==> src/rtl/mvau_pkg.sv <==
// Shared types and helpers for the MVAU weight-memory address sequencer.
package mvau_pkg;

    typedef enum logic {
        FILL  = 1'b0,
        REUSE = 1'b1
    } wseq_state_t;

    // Width of an index into n slots; never below 1 bit so single-slot configs still elaborate.
    function automatic int clog2_min1(input int n);
        return (n <= 2) ? 1 : $clog2(n);
    endfunction

endpackage

==> src/rtl/mvau_fold_cnt.sv <==
// Wrapping fold counter: counts 0..MAX-1 on inc, flags the final fold.
module mvau_fold_cnt
    import mvau_pkg::*;
#(
    parameter int MAX = 2,
    localparam int W = clog2_min1(MAX)
) (
    input  logic         aclk,
    input  logic         areset,
    input  logic         inc,
    output logic [W-1:0] cnt,
    output logic         last
);

    logic [W-1:0] cnt_reg;

    assign cnt  = cnt_reg;
    assign last = (cnt_reg == W'(MAX - 1));

    always_ff @(posedge aclk or posedge areset) begin
        if (areset) begin
            cnt_reg <= '0;
        end else if (inc) begin
            cnt_reg <= last ? '0 : cnt_reg + W'(1);
        end
    end

endmodule

==> src/rtl/mvau_wmem_seq.sv <==
// Weight-memory address sequencer: walks SF x NF folds, gates input beats to the first neuron fold.
// Optional MVAU_WMEM_SEQ_PERF_EN adds a saturating stall_cnt output.
module mvau_wmem_seq
    import mvau_pkg::*;
#(
    parameter int SIMD         = 2,
    parameter int TW           = 1,
    parameter int SF           = 2,
    parameter int NF           = 2,
    parameter int WMEM_DEPTH   = 4,
    parameter int WMEM_ADDR_BW = 4,
    localparam int IBUF_BW     = clog2_min1(SF)
) (
    input  logic                    aclk,
    input  logic                    areset,
    input  logic                    in_v,
    output logic                    in_rdy,
    input  logic                    out_rdy,
    output logic [WMEM_ADDR_BW-1:0] wmem_addr,
    output logic [IBUF_BW-1:0]      ibuf_addr,
    output logic                    ibuf_we,
    output logic                    wmem_vld,
    output logic                    sf_last,
    output logic                    nf_last
`ifdef MVAU_WMEM_SEQ_PERF_EN
    ,
    output logic [31:0]             stall_cnt
`endif
);

    localparam int  NF_BW    = clog2_min1(NF);
    localparam bit  MULTI_NF = (NF > 1);

    if (SF < 1 || NF < 1 || SIMD < 1 || TW < 1 || WMEM_DEPTH != SF * NF ||
        WMEM_ADDR_BW < clog2_min1(WMEM_DEPTH)) begin : g_bad_cfg
        $error("mvau_wmem_seq: inconsistent fold/depth parameters");
    end

    wseq_state_t             state_reg;
    wseq_state_t             state_next;
    logic                    adv;
    logic                    in_rdy_c;
    logic                    ibuf_we_c;
    logic [IBUF_BW-1:0]      sf_cnt;
    logic                    sf_at_last;
    logic [NF_BW-1:0]        nf_cnt_unused;
    logic                    nf_at_last;
    logic [WMEM_ADDR_BW-1:0] wmem_addr_reg;
    logic                    wmem_vld_reg;
    logic                    sf_last_reg;
    logic                    nf_last_reg;

    mvau_fold_cnt #(.MAX(SF)) u_sf_cnt (
        .aclk   (aclk),
        .areset (areset),
        .inc    (adv),
        .cnt    (sf_cnt),
        .last   (sf_at_last)
    );

    mvau_fold_cnt #(.MAX(NF)) u_nf_cnt (
        .aclk   (aclk),
        .areset (areset),
        .inc    (adv && sf_at_last),
        .cnt    (nf_cnt_unused),
        .last   (nf_at_last)
    );

    always_ff @(posedge aclk or posedge areset) begin
        if (areset) begin
            state_reg <= FILL;
        end else begin
            state_reg <= state_next;
        end
    end

    // Handshake is masked while reset is held so no beat is taken from a sequencer that is not running.
    always_comb begin
        state_next = state_reg;
        adv        = 1'b0;
        in_rdy_c   = 1'b0;
        ibuf_we_c  = 1'b0;
        case (state_reg)
            FILL: begin
                in_rdy_c  = out_rdy && !areset;
                adv       = in_v && in_rdy_c;
                ibuf_we_c = adv;
                if (adv && sf_at_last && MULTI_NF) begin
                    state_next = REUSE;
                end
            end
            REUSE: begin
                adv = out_rdy && !areset;
                if (adv && sf_at_last && nf_at_last) begin
                    state_next = FILL;
                end
            end
            default: state_next = FILL;
        endcase
    end

    // Address runs as its own wrapping counter so it stays equal to nf*SF + sf without a multiplier.
    always_ff @(posedge aclk or posedge areset) begin
        if (areset) begin
            wmem_addr_reg <= '0;
            wmem_vld_reg  <= 1'b0;
            sf_last_reg   <= 1'b0;
            nf_last_reg   <= 1'b0;
        end else begin
            if (adv) begin
                wmem_addr_reg <= (wmem_addr_reg == WMEM_ADDR_BW'(WMEM_DEPTH - 1)) ?
                                 '0 : wmem_addr_reg + WMEM_ADDR_BW'(1);
            end
            wmem_vld_reg <= adv;
            sf_last_reg  <= adv && sf_at_last;
            nf_last_reg  <= adv && nf_at_last;
        end
    end

    assign in_rdy    = in_rdy_c;
    assign ibuf_we   = ibuf_we_c;
    assign ibuf_addr = sf_cnt;
    assign wmem_addr = wmem_addr_reg;
    assign wmem_vld  = wmem_vld_reg;
    assign sf_last   = sf_last_reg;
    assign nf_last   = nf_last_reg;

`ifdef MVAU_WMEM_SEQ_PERF_EN
    logic [31:0] stall_cnt_reg;

    always_ff @(posedge aclk or posedge areset) begin
        if (areset) begin
            stall_cnt_reg <= '0;
        end else if (!adv && stall_cnt_reg != '1) begin
            stall_cnt_reg <= stall_cnt_reg + 32'd1;
        end
    end

    assign stall_cnt = stall_cnt_reg;
`endif

endmodule

==> config.mk <==
export PLATFORM = ihp-sg13g2
export DESIGN_NAME = mvau_wmem_seq
export DESIGN_NICKNAME = d
export VERILOG_FILES = /design/src/rtl/mvau_pkg.sv /design/src/rtl/mvau_fold_cnt.sv /design/src/rtl/mvau_wmem_seq.sv
export SDC_FILE = /design/constraint.sdc
export NUM_CORES = 1
export LEC_CHECK = 0
export BUFFER_PORTS_ARGS = -buffer_cell sg13g2_buf_2
export CAP_MARGIN = 20
export CELL_PAD_IN_SITES_DETAIL_PLACEMENT = 1
export CELL_PAD_IN_SITES_GLOBAL_PLACEMENT = 2
export CORE_AREA = 20 20 83 86
export DETAILED_ROUTE_END_ITERATION = 16
export DIE_AREA = 0 0 103 106
export PLACE_DENSITY = 0.58
export SETUP_SLACK_MARGIN = 0.15
export SLEW_MARGIN = 25
export SYNTH_ARGS = -nofsm -noshare
export SYNTH_HDL_FRONTEND = slang
export SYNTH_HIERARCHICAL = 1
export SYNTH_SLANG_ARGS = --single-unit
==> constraint.sdc <==
create_clock -name aclk -period 1.1 [get_ports aclk]
set_clock_uncertainty 0.05 [all_clocks]
set_input_delay 0.275 -clock aclk [delete_from_list [all_inputs] [get_ports aclk]]
set_output_delay 0.275 -clock aclk [all_outputs]
set_load 0.005 [all_outputs]
==> results of run 1 <==
## cell type report
class / instances / area, µm² / area share [%]
repair buffers: 15 / 169 / 17.1
multi-input cells: 23 / 274 / 27.7
inverters: 5 / 27.2 / 2.75
flip-flops and latches: 10 / 492 / 49.7
clock buffers: 3 / 27.2 / 2.75
## timing repair
item	CTS	global route
resized for setup	1	5
endpoints found under the setup margin	2	2
hold buffers	0	0
setup buffers	1	1
gates cloned	0	0
pin swaps	0	2
## kinds of logic (layout without fill, tap and decap cells)
group,after synthesis,in the layout,synth area share (%)
AO/OA/AOI/OAI,2,2,2.29
XOR/XNOR,5,5,9.15
buffers and inverters,7,23,5.26
flip-flops,10,10,61.8
multiplexers,1,1,2.29
AND/OR/NAND/NOR,15,15,19.2
## metrics by stage
stage          cell area, µm²  utilization (%)
6_report                  989             26.2
3_3_place_gp              896             23.8
3_5_place_dp              896             23.8
2_1_floorplan             793                -
4_1_cts                   933             24.7
5_1_grt                   989             26.2
## per-layer routing
| metal | up-vias | GRT usage (%) | routed length (µm) |
|---|---|---|---|
| Metal3 | 0 | 3.52 | 741 |
| Metal4 | 0 | 0 | 0 |
| Metal5 | - | 0 | 0 |
| Metal1 | 165 | - | - |
| Metal2 | 132 | 4.87 | 690 |
## cell usage in the layout (no fill, tap or decap), drive strengths merged
cell	instances
nand3b	1
buf	18
nor3	4
nor2	5
inv	5
xnor2	1
mux2	1
dfrbpq	10
nand3	1
o21ai	2
xor2	4
nand2	1
nor2b	1
nand2b	2
## worst max-delay path, cell delays in order
cell and delay, ps:
buf_16 60, nand2b_2 130, nor2_2 70, buf_2 80
## path summary, 6_finish.rpt
check / start / cells past startpoint / to
worst min register to register: u_nf_cnt/cnt$_DFFE_PP0P_ / 1 / u_nf_cnt/cnt$_DFFE_PP0P_
worst max register to register: state_reg$_DFF_PP0_ / 4 / wmem_addr[2]$_DFFE_PP0P_
min in group asynchronous: areset / 2 / u_nf_cnt/cnt$_DFFE_PP0P_
worst min-delay path: u_nf_cnt/cnt$_DFFE_PP0P_ / 1 / u_nf_cnt/cnt$_DFFE_PP0P_
max in group asynchronous: areset / 2 / wmem_addr[2]$_DFFE_PP0P_
worst max-delay path: areset / 4 / in_rdy
## power by group through the flow
| stage | clock (µW) | combinational [µW] | sequential [µW] |
|---|---|---|---|
| floorplan | 0 | 138 | 739 |
| global placement | 0 | 232 | 750 |
| detailed placement | 0 | 236 | 749 |
| CTS | 133 | 239 | 745 |
| global route | 153 | 289 | 753 |
| finish | 126 | 253 | 740 |
==> impl_metrics.py, run 1 <==
metrics = {
    "floorplan": {
        "dieWidth_um": 103,
        "dieArea_mm2": 0.0109,
        "fp-row-count": 16,
        "nWellTaps": 0,
        "die_height_um": 106,
        "initial_core_util_pct": 21.0,
        "core_mm2": 0.00377,
        "io-pin-count": 14,
    },
    "place": {
        "dp_slack_ps": 63.9,
        "port_buffers": 13,
        "gp_congestion": 0.478,
        "dp_hpwl_um": 1070,
        "dp.cells": 51,
    },
    "drt": {
        "drt-pass1-iter-count": 2,
        "initialDrtViolationCount": 10,
        "wl_per_cell_um": 25.6,
        "ant_nets": 0,
        "wirelength_um": 1430,
        "vias_per_cell": 5.30,
        "routed-via-count": 297,
        "drc": 0,
    },
    "synthesis": {
        "synth_largest_area_cell": "dfrbpq_1",
        "ys.flop_type": "dfrbpq_1",
        "synth.area.top_cells": "dfrbpq_1 62%, xor2_1 7.3%, nor3_2 4.1%",
        "synthTopCellsByCount": "10 x dfrbpq_1, 5 x inv_1, 4 x nor2_1, 4 x xor2_1",
        "syn_area_per_cell_um2": 19.8,
        "synth_most_common_cell": "dfrbpq_1",
        "ys_warn_count": 5,
        "seq_area_frac_synth_pct": 61.8,
        "mappedNetlistNets": 44,
        "syn_area_um2": 793,
        "netlist_instances": 40,
        "synth_top_area_share_pct": 61.8,
        "ys_ff_latch": 10,
        "synth_cell_types": 17,
    },
    "clock_network": {
        "clk_path_buf_depth": 2,
        "insertion_delay_ps": 160,
        "cts_num_sinks": 10,
        "cts_root_buf": "buf_2",
        "cts_tree": "built",
        "clkTransAtPathRegs_ps": 60,
        "cts_buffers": 3,
        "htree_levels": 1,
    },
    "setup_path": {
        "reg2reg_slack_ps": 280,
        "critPathLaunchType": "input pin",
        "crit_required_ps": 770,
        "path_max_fanout": 5,
        "cp-end-kind": "output port",
        "critPathArrivalTime_ps": 610,
        "crit_type": "input pin to output port",
    },
    "global_routing": {
        "globalRoute.totalOverflow": 0,
        "grt_max_degree": 9,
        "grtUsageTotal_pct": 2.05,
        "grt_pass1_vias": 349,
        "grt_pass1_wl_um": 2230,
        "antenna_found_initial": 0,
    },
    "pwr": {
        "p_per_area_mw_per_mm2": 1130,
        "pwr-share-seq_pct": 66.1,
        "irDropWorstVdd_mv": 2.16,
        "clkPwrFrac_pct": 11.3,
        "power.total_uw": 1120,
        "pwr-share-comb_pct": 22.6,
        "switchingPower_uw": 246,
        "intPower_uw": 874,
        "swShare_pct": 22.0,
        "leakagePower_uw": 0.175,
    },
    "timing": {
        "slew_viol_final": 0,
        "tightest_slew_ps": 231,
        "fmax_mhz": 1070,
        "rsz0062_at_grt": "yes",
        "holdWs_ps": 237,
        "finalHoldViolCount": 0,
        "post-route-period-util_pct": 84.7,
        "timing.final.ws_setup_ps": 168,
        "drv_fanout": 0,
        "final.setup.tns_ps": 0,
        "setup_viol": 0,
        "fin_crit_ps": 932,
        "slew-limit-headroom_pct": 90.8,
    },
    "worst_hold_path": {
        "hold_class": "register to register",
    },
    "job": {
        "drv_cap": 0,
    },
    "cells_and_area": {
        "nets": 62,
        "drive_above_1_share_pct": 42.9,
        "diodes": 0,
        "syn_to_final_growth_pct": 24.7,
        "fill_cells": 278,
        "layoutNonFillerInstCount": 56,
        "largest_reg_flops": 4,
    },
    "status": {
        "status": "complete, no violations",
    },
}
Power figures use the tool's default switching activity.
==> inputs of run 2 (changes only) <==
--- a/config.mk
+++ b/config.mk
@@ -12,7 +12,7 @@
 export CORE_AREA = 20 20 83 86
 export DETAILED_ROUTE_END_ITERATION = 16
 export DIE_AREA = 0 0 103 106
-export PLACE_DENSITY = 0.58
+export PLACE_DENSITY = 0.6
 export SETUP_SLACK_MARGIN = 0.15
 export SLEW_MARGIN = 25
 export SYNTH_ARGS = -nofsm -noshare
==> constraint.sdc (replaced) <==
create_clock -name aclk -period 0.8 [get_ports aclk]
set_clock_uncertainty 0.05 [all_clocks]
set_input_delay 0.2 -clock aclk [delete_from_list [all_inputs] [get_ports aclk]]
set_output_delay 0.2 -clock aclk [all_outputs]
set_load 0.005 [all_outputs]
==> run 2 against run 1 <==
The flow now finishes with violations (setup timing). Global-route usage shrank 0.067 points. Flip-flop and latch count is the same. Critical endpoint is now wmem_addr[2]$_DFFE_PP0P_. Combinational power grew 98%. Critical path depth grew 2. Non-clock buffer count grew 12. Hold slack lost 49 ps. Clock-buffer cell count grew 1. Highest routed layer is now Metal4. Sequential share of layout area shrank 5.8 points. Worst setup slack lost 240 ps.
==> impl_metrics.py, run 2 (synthesized netlist as in run 1, its figures left out) <==
metrics = {
    "status": {
        "status": "finished, violations left",
        "failed_checks": "setup timing",
    },
    "drt": {
        "dr_wl_metal4_um": 5,
        "drt-pass1-iter-count": 3,
        "vias_per_cell": 4.80,
        "wirelength_um": 1540,
        "ant_nets": 0,
        "initialDrtViolationCount": 3,
        "routed-via-count": 331,
        "drt-metal2-wl_um": 872,
        "wl_per_cell_um": 22.3,
        "routed-wl-metal3_um": 662,
        "drc": 0,
    },
    "cells_and_area": {
        "fill_cells": 277,
        "layout_commonest_cell": "buf_2",
        "diodes": 0,
        "syn_to_final_growth_pct": 42.8,
        "drive_above_1_share_pct": 50.7,
        "layout_common_cells": "19 x buf_2, 8 x buf_1, 6 x dfrbpq_1, 5 x inv_1",
        "layoutNonFillerInstCount": 69,
        "nets": 74,
        "register_area_um2": 497,
        "multi_input_comb_area_um2": 283,
        "final_util_pct": 30.0,
        "largest_reg_flops": 4,
    },
    "pwr": {
        "leakagePower_uw": 0.166,
        "pwr-share-comb_pct": 29.2,
        "swShare_pct": 22.2,
        "p_per_area_mw_per_mm2": 1510,
        "intPower_uw": 1330,
        "irDropWorstVdd_mv": 9.36,
        "switchingPower_uw": 380,
        "pwr-share-seq_pct": 59.8,
        "clkPwrFrac_pct": 11.0,
    },
    "floorplan": {
        "core_mm2": 0.00377,
        "fp-row-count": 16,
        "dieWidth_um": 103,
        "dieArea_mm2": 0.0109,
        "initial_core_util_pct": 21.0,
        "die_height_um": 106,
        "io-pin-count": 14,
        "nWellTaps": 0,
    },
    "clock_network": {
        "clkTransAtPathRegs_ps": 60,
        "clk_path_buf_depth": 2,
        "holdBufCountCts": 0,
        "cts_root_buf": "buf_2",
        "insertion_delay_ps": 160,
        "cts_num_sinks": 10,
        "cts_buffers": 3,
        "cts_tree": "built",
        "htree_levels": 1,
    },
    "timing": {
        "tightest_slew_ps": 109,
        "slew_viol_final": 0,
        "fmax_mhz": 1140,
        "timing.final.ws_setup_ps": -75.2,
        "finalHoldViolCount": 0,
        "drv_fanout": 0,
        "rsz0062_at_grt": "yes",
        "setup_viol": 9,
        "post-route-period-util_pct": 109,
        "slew-limit-headroom_pct": 95.7,
        "fin_crit_ps": 875,
    },
    "place": {
        "dp.cells": 57,
        "port_buffers": 13,
        "dp_slack_ps": -112,
        "gp_congestion": 0.472,
        "dp_hpwl_um": 1130,
    },
    "global_routing": {
        "grt_pass1_vias": 352,
        "globalRoute.totalOverflow": 0,
        "grt_pass1_wl_um": 2190,
        "grt_max_degree": 7,
        "antenna_found_initial": 0,
        "grtUsageTotal_pct": 1.98,
    },
    "setup_path": {
        "cp-end-kind": "register",
        "crit_type": "register to register",
        "reg2reg_slack_ps": -80,
        "r2r_start": "state_reg$_DFF_PP0_",
        "critPathLaunch": "state_reg$_DFF_PP0_",
        "critPathLaunchType": "register",
        "crit_required_ps": 800,
        "critPathArrivalTime_ps": 870,
        "path_max_fanout": 4,
    },
    "worst_hold_path": {
        "hold_class": "input pin to register",
        "min_from": "in_v",
    },
    "job": {
        "drv_cap": 0,
    },
}
==> run 2: changes by cell type in the layout (fill, tap and decap cells not counted), sizes merged <==
cell and change:
buf +13
==> run 2: per-stage QoR <==
| stage | power [µW] | hold WS [ps] | cell area (µm²) | setup TNS [ps] |
|---|---|---|---|---|
| 3_3_place_gp | 1380 | 224 | 960 | -479 |
| 3_5_place_dp | 1380 | 224 | 960 | -580 |
| 6_report | 1710 | 189 | 1130 | -347 |
| 2_1_floorplan | 1210 | 204 | 795 | 0 |
| 4_1_cts | 1620 | 183 | 1060 | -123 |
| 5_1_grt | 1800 | 179 | 1130 | -713 |
==> run 2: routing by layer <==
metal | share of wire, % | global-route usage, % | vias up
Metal4 | 0.32 | 0 | 0
Metal1 | - | - | 191
Metal5 | 0 | 0 | -
Metal2 | 57 | 4.69 | 138
Metal3 | 43 | 3.42 | 2
==> run 2: critical path: stages (launching register included) <==
cell and delay [ps]:
dfrbpq_2 200, buf_2 80, buf_8 70, nor2_2 40, buf_8 80, nor3_2 70
mux2_1 170
==> run 2: worst paths after layout <==
| check | to | cells after the start |
|---|---|---|
| worst max-delay path | wmem_addr[2]$_DFFE_PP0P_ | 6 |
| worst min-delay path | state_reg$_DFF_PP0_ | 3 |
| worst max register to register | wmem_addr[2]$_DFFE_PP0P_ | 6 |
| worst min register to register | u_nf_cnt/cnt$_DFFE_PP0P_ | 1 |
| max in group asynchronous | wmem_vld$_DFF_PP0_ | 4 |
| min in group asynchronous | u_nf_cnt/cnt$_DFFE_PP0P_ | 2 |
==> run 2: power by group through the flow <==
stage	logic [µW]	clock network [µW]	registers, µW
after floorplan	190	0	1020
after global placement	338	0	1040
after detailed placement	338	0	1040
after CTS	400	197	1030
after global routing	542	216	1040
final	500	189	1020
==> run 2: layout make-up <==
class                   count  area share, %
clock buffers               4           3.04
inverters                   5           2.40
multi-input cells          23           25.0
flip-flops and latches     10           43.9
repair buffers             27           25.6
==> run 2: what timing repair did <==
item,in CTS,in global routing
resized for setup,7,4
pin swaps,8,3
endpoints found under the setup margin,19,20
setup buffers,4,4
==> inputs of run 3 (changes only) <==
--- a/config.mk
+++ b/config.mk
@@ -5,6 +5,7 @@
 export SDC_FILE = /design/constraint.sdc
 export NUM_CORES = 1
 export LEC_CHECK = 0
+export ABC_AREA = 1
 export BUFFER_PORTS_ARGS = -buffer_cell sg13g2_buf_2
 export CAP_MARGIN = 20
 export CELL_PAD_IN_SITES_DETAIL_PLACEMENT = 1
@@ -12,7 +13,7 @@
 export CORE_AREA = 20 20 83 86
 export DETAILED_ROUTE_END_ITERATION = 16
 export DIE_AREA = 0 0 103 106
-export PLACE_DENSITY = 0.6
+export PLACE_DENSITY = 0.63
 export SETUP_SLACK_MARGIN = 0.15
 export SLEW_MARGIN = 25
 export SYNTH_ARGS = -nofsm -noshare
==> run 3 against run 2 <==
The flow still finishes with violations (setup timing). Sequential share of layout area shrank 3.6 points. First-iteration DRC count grew to 6.7 times the previous value. Global-route usage grew 0.42 points. Hold slack gained 63 ps. Register-to-register slack gained 130 ps. Largest power group unchanged.
==> impl_metrics.py, run 3 <==
metrics = {
    "synthesis": {
        "synth_cell_types": 15,
        "ys.flop_type": "dfrbpq_1",
        "syn_area_um2": 818,
        "syn_area_per_cell_um2": 16.4,
        "seq_area_frac_synth_pct": 59.9,
        "ys_warn_count": 5,
        "synthTopCellsByCount": "10 x dfrbpq_1, 10 x nand2_1, 8 x inv_1",
        "synth_top_area_share_pct": 59.9,
        "synth_largest_area_cell": "dfrbpq_1",
        "netlist_instances": 50,
        "synth.area.top_cells": "dfrbpq_1 60%, nand2_1 8.9%, inv_1 5.3%",
        "mappedNetlistNets": 54,
        "ys_ff_latch": 10,
    },
    "timing": {
        "slew-limit-headroom_pct": 90.7,
        "fmax_mhz": 1230,
        "post-route-period-util_pct": 101,
        "rsz0062_at_grt": "yes",
        "timing.final.ws_setup_ps": -11.0,
        "setup_viol": 2,
        "holdWs_ps": 252,
        "drv_fanout": 0,
        "tightest_slew_ps": 232,
        "finalHoldViolCount": 0,
        "final.setup.tns_ps": -13.8,
        "slew_viol_final": 0,
        "fin_crit_ps": 811,
    },
    "setup_path": {
        "r2r_start": "state_reg$_DFF_PP0_",
        "path_max_fanout": 3,
        "reg2regPathDepth": 5,
        "critPathLaunchType": "input pin",
        "crit_type": "input pin to register",
        "crit_required_ps": 790,
        "cpPeakStageDelay_ps": 90,
        "cp-end-kind": "register",
        "critPathArrivalTime_ps": 810,
        "crit_path_frequent_cell": "buf_1",
        "timing.rr.end": "u_nf_cnt/cnt$_DFFE_PP0P_",
        "path_cells": "buf_16 > inv_16 > nand2_2 > buf_2 > buf_1 > buf_1 > buf_1 > buf_1 > o21ai_1 > nand2_1",
        "cp.buffers_inverters": 7,
        "reg2reg_slack_ps": 50,
        "slowest_stage": "buf_2",
        "crit_family": "buffers and inverters",
    },
    "cells_and_area": {
        "syn_to_final_growth_pct": 50.3,
        "drive_above_1_share_pct": 38.6,
        "layout_common_cells": "21 x buf_1, 18 x buf_2, 8 x nand2_1, 7 x inv_1, 7 x dfrbpq_1",
        "nets": 94,
        "diodes": 0,
        "final_util_pct": 32.6,
        "largest_reg_flops": 4,
        "layout_commonest_cell": "buf_1",
    },
    "place": {
        "port_buffers": 13,
        "gp_congestion": 0.475,
        "dp_hpwl_um": 1260,
        "dp_slack_ps": -127,
    },
    "job": {
        "drv_cap": 0,
    },
    "drt": {
        "wirelength_um": 1710,
        "vias_per_cell": 4.40,
        "drc": 0,
        "initialDrtViolationCount": 20,
        "wl_per_cell_um": 19.5,
        "routed-via-count": 387,
        "drt-pass1-iter-count": 4,
        "ant_nets": 0,
    },
    "clock_network": {
        "insertion_delay_ps": 150,
        "clkTransAtPathRegs_ps": 60,
        "holdBufCountCts": 0,
        "cts_root_buf": "buf_2",
        "cts_num_sinks": 10,
        "htree_levels": 1,
        "cts_buffers": 3,
        "clk_path_buf_depth": 2,
        "cts_tree": "built",
    },
    "worst_hold_path": {
        "min_path_cells": 1,
        "min_to": "u_nf_cnt/cnt$_DFFE_PP0P_",
        "hold_class": "register to register",
        "min_from": "u_nf_cnt/cnt$_DFFE_PP0P_",
    },
    "pwr": {
        "swShare_pct": 23.9,
        "p_per_area_mw_per_mm2": 1400,
        "pwr-share-seq_pct": 59.3,
        "clkPwrFrac_pct": 10.0,
        "switchingPower_uw": 412,
        "leakagePower_uw": 0.160,
        "power.total_uw": 1720,
        "pwr-share-comb_pct": 30.6,
        "intPower_uw": 1310,
        "irDropWorstVdd_mv": 3.01,
    },
    "global_routing": {
        "grt_max_degree": 9,
        "antenna_found_initial": 0,
        "globalRoute.totalOverflow": 0,
        "grt_pass1_wl_um": 2710,
        "grtUsageTotal_pct": 2.41,
        "grt_pass1_vias": 447,
    },
    "floorplan": {
        "core_mm2": 0.00377,
        "dieArea_mm2": 0.0109,
        "dieWidth_um": 103,
        "die_height_um": 106,
        "initial_core_util_pct": 21.7,
        "fp-row-count": 16,
        "nWellTaps": 0,
        "io-pin-count": 14,
    },
    "status": {
        "status": "finished, violations left",
        "failed_checks": "setup timing",
    },
}
## run 3: cell type report
cell class	instances	area (µm²)
fillers	278	2540
flip-flops and latches	10	495
repair buffers	37	334
multi-input cells	29	294
inverters	9	79.8
clock buffers	3	27.2
## run 3: cell families (layout without fill, tap and decap cells)
logic type | after synthesis | count (layout) | synth area share [%]
buf+inv | 11 | 49 | 8.43
xor+xnor | 4 | 4 | 7.10
compound gates | 3 | 3 | 3.33
flops | 10 | 10 | 59.9
simple gates | 22 | 22 | 21.3
## run 3: per-stage QoR
stage | instance area [µm²] | std cells
detailed placement | 1010 | 69
floorplan | 853 | 50
global placement | 1010 | 69
CTS | 1200 | 85
global route | 1230 | 88
finish | 1230 | 88
## run 3: worst max path at each step
stage / start / end / slack, ps / cells after the start
after floorplan: areset / wmem_addr[3]$_DFFE_PP0P_ / 100 / 6
after global placement: areset / in_rdy / -100 / 6
final: areset / state_reg$_DFF_PP0_ / -10 / 10
after global routing: state_reg$_DFF_PP0_ / ibuf_we / -50 / 2
after detailed placement: areset / u_nf_cnt/cnt$_DFFE_PP0P_ / -130 / 5
after CTS: areset / in_rdy / -20 / 6
## run 3: per-layer routing
metal	track usage, %	up-vias	part of all wire, %	wire, µm
Metal4	0	0	0.41	7
Metal3	3.72	2	43	731
Metal1	-	231	-	-
Metal2	6.30	154	57	976
Metal5	0	-	0	0
## run 3: repair_timing
item,in CTS,in global routing
setup endpoints to repair,19,20
hold endpoints to repair,0,0
setup buffers,13,3
gates resized for setup,14,1
pin swaps,5,2
## run 3: power groups by stage
stage	registers [µW]	clock network (µW)	logic, µW
2_1_floorplan	1020	0	224
3_3_place_gp	1020	0	406
3_5_place_dp	1030	0	417
4_1_cts	1020	177	523
5_1_grt	1040	197	591
6_report	1020	173	527
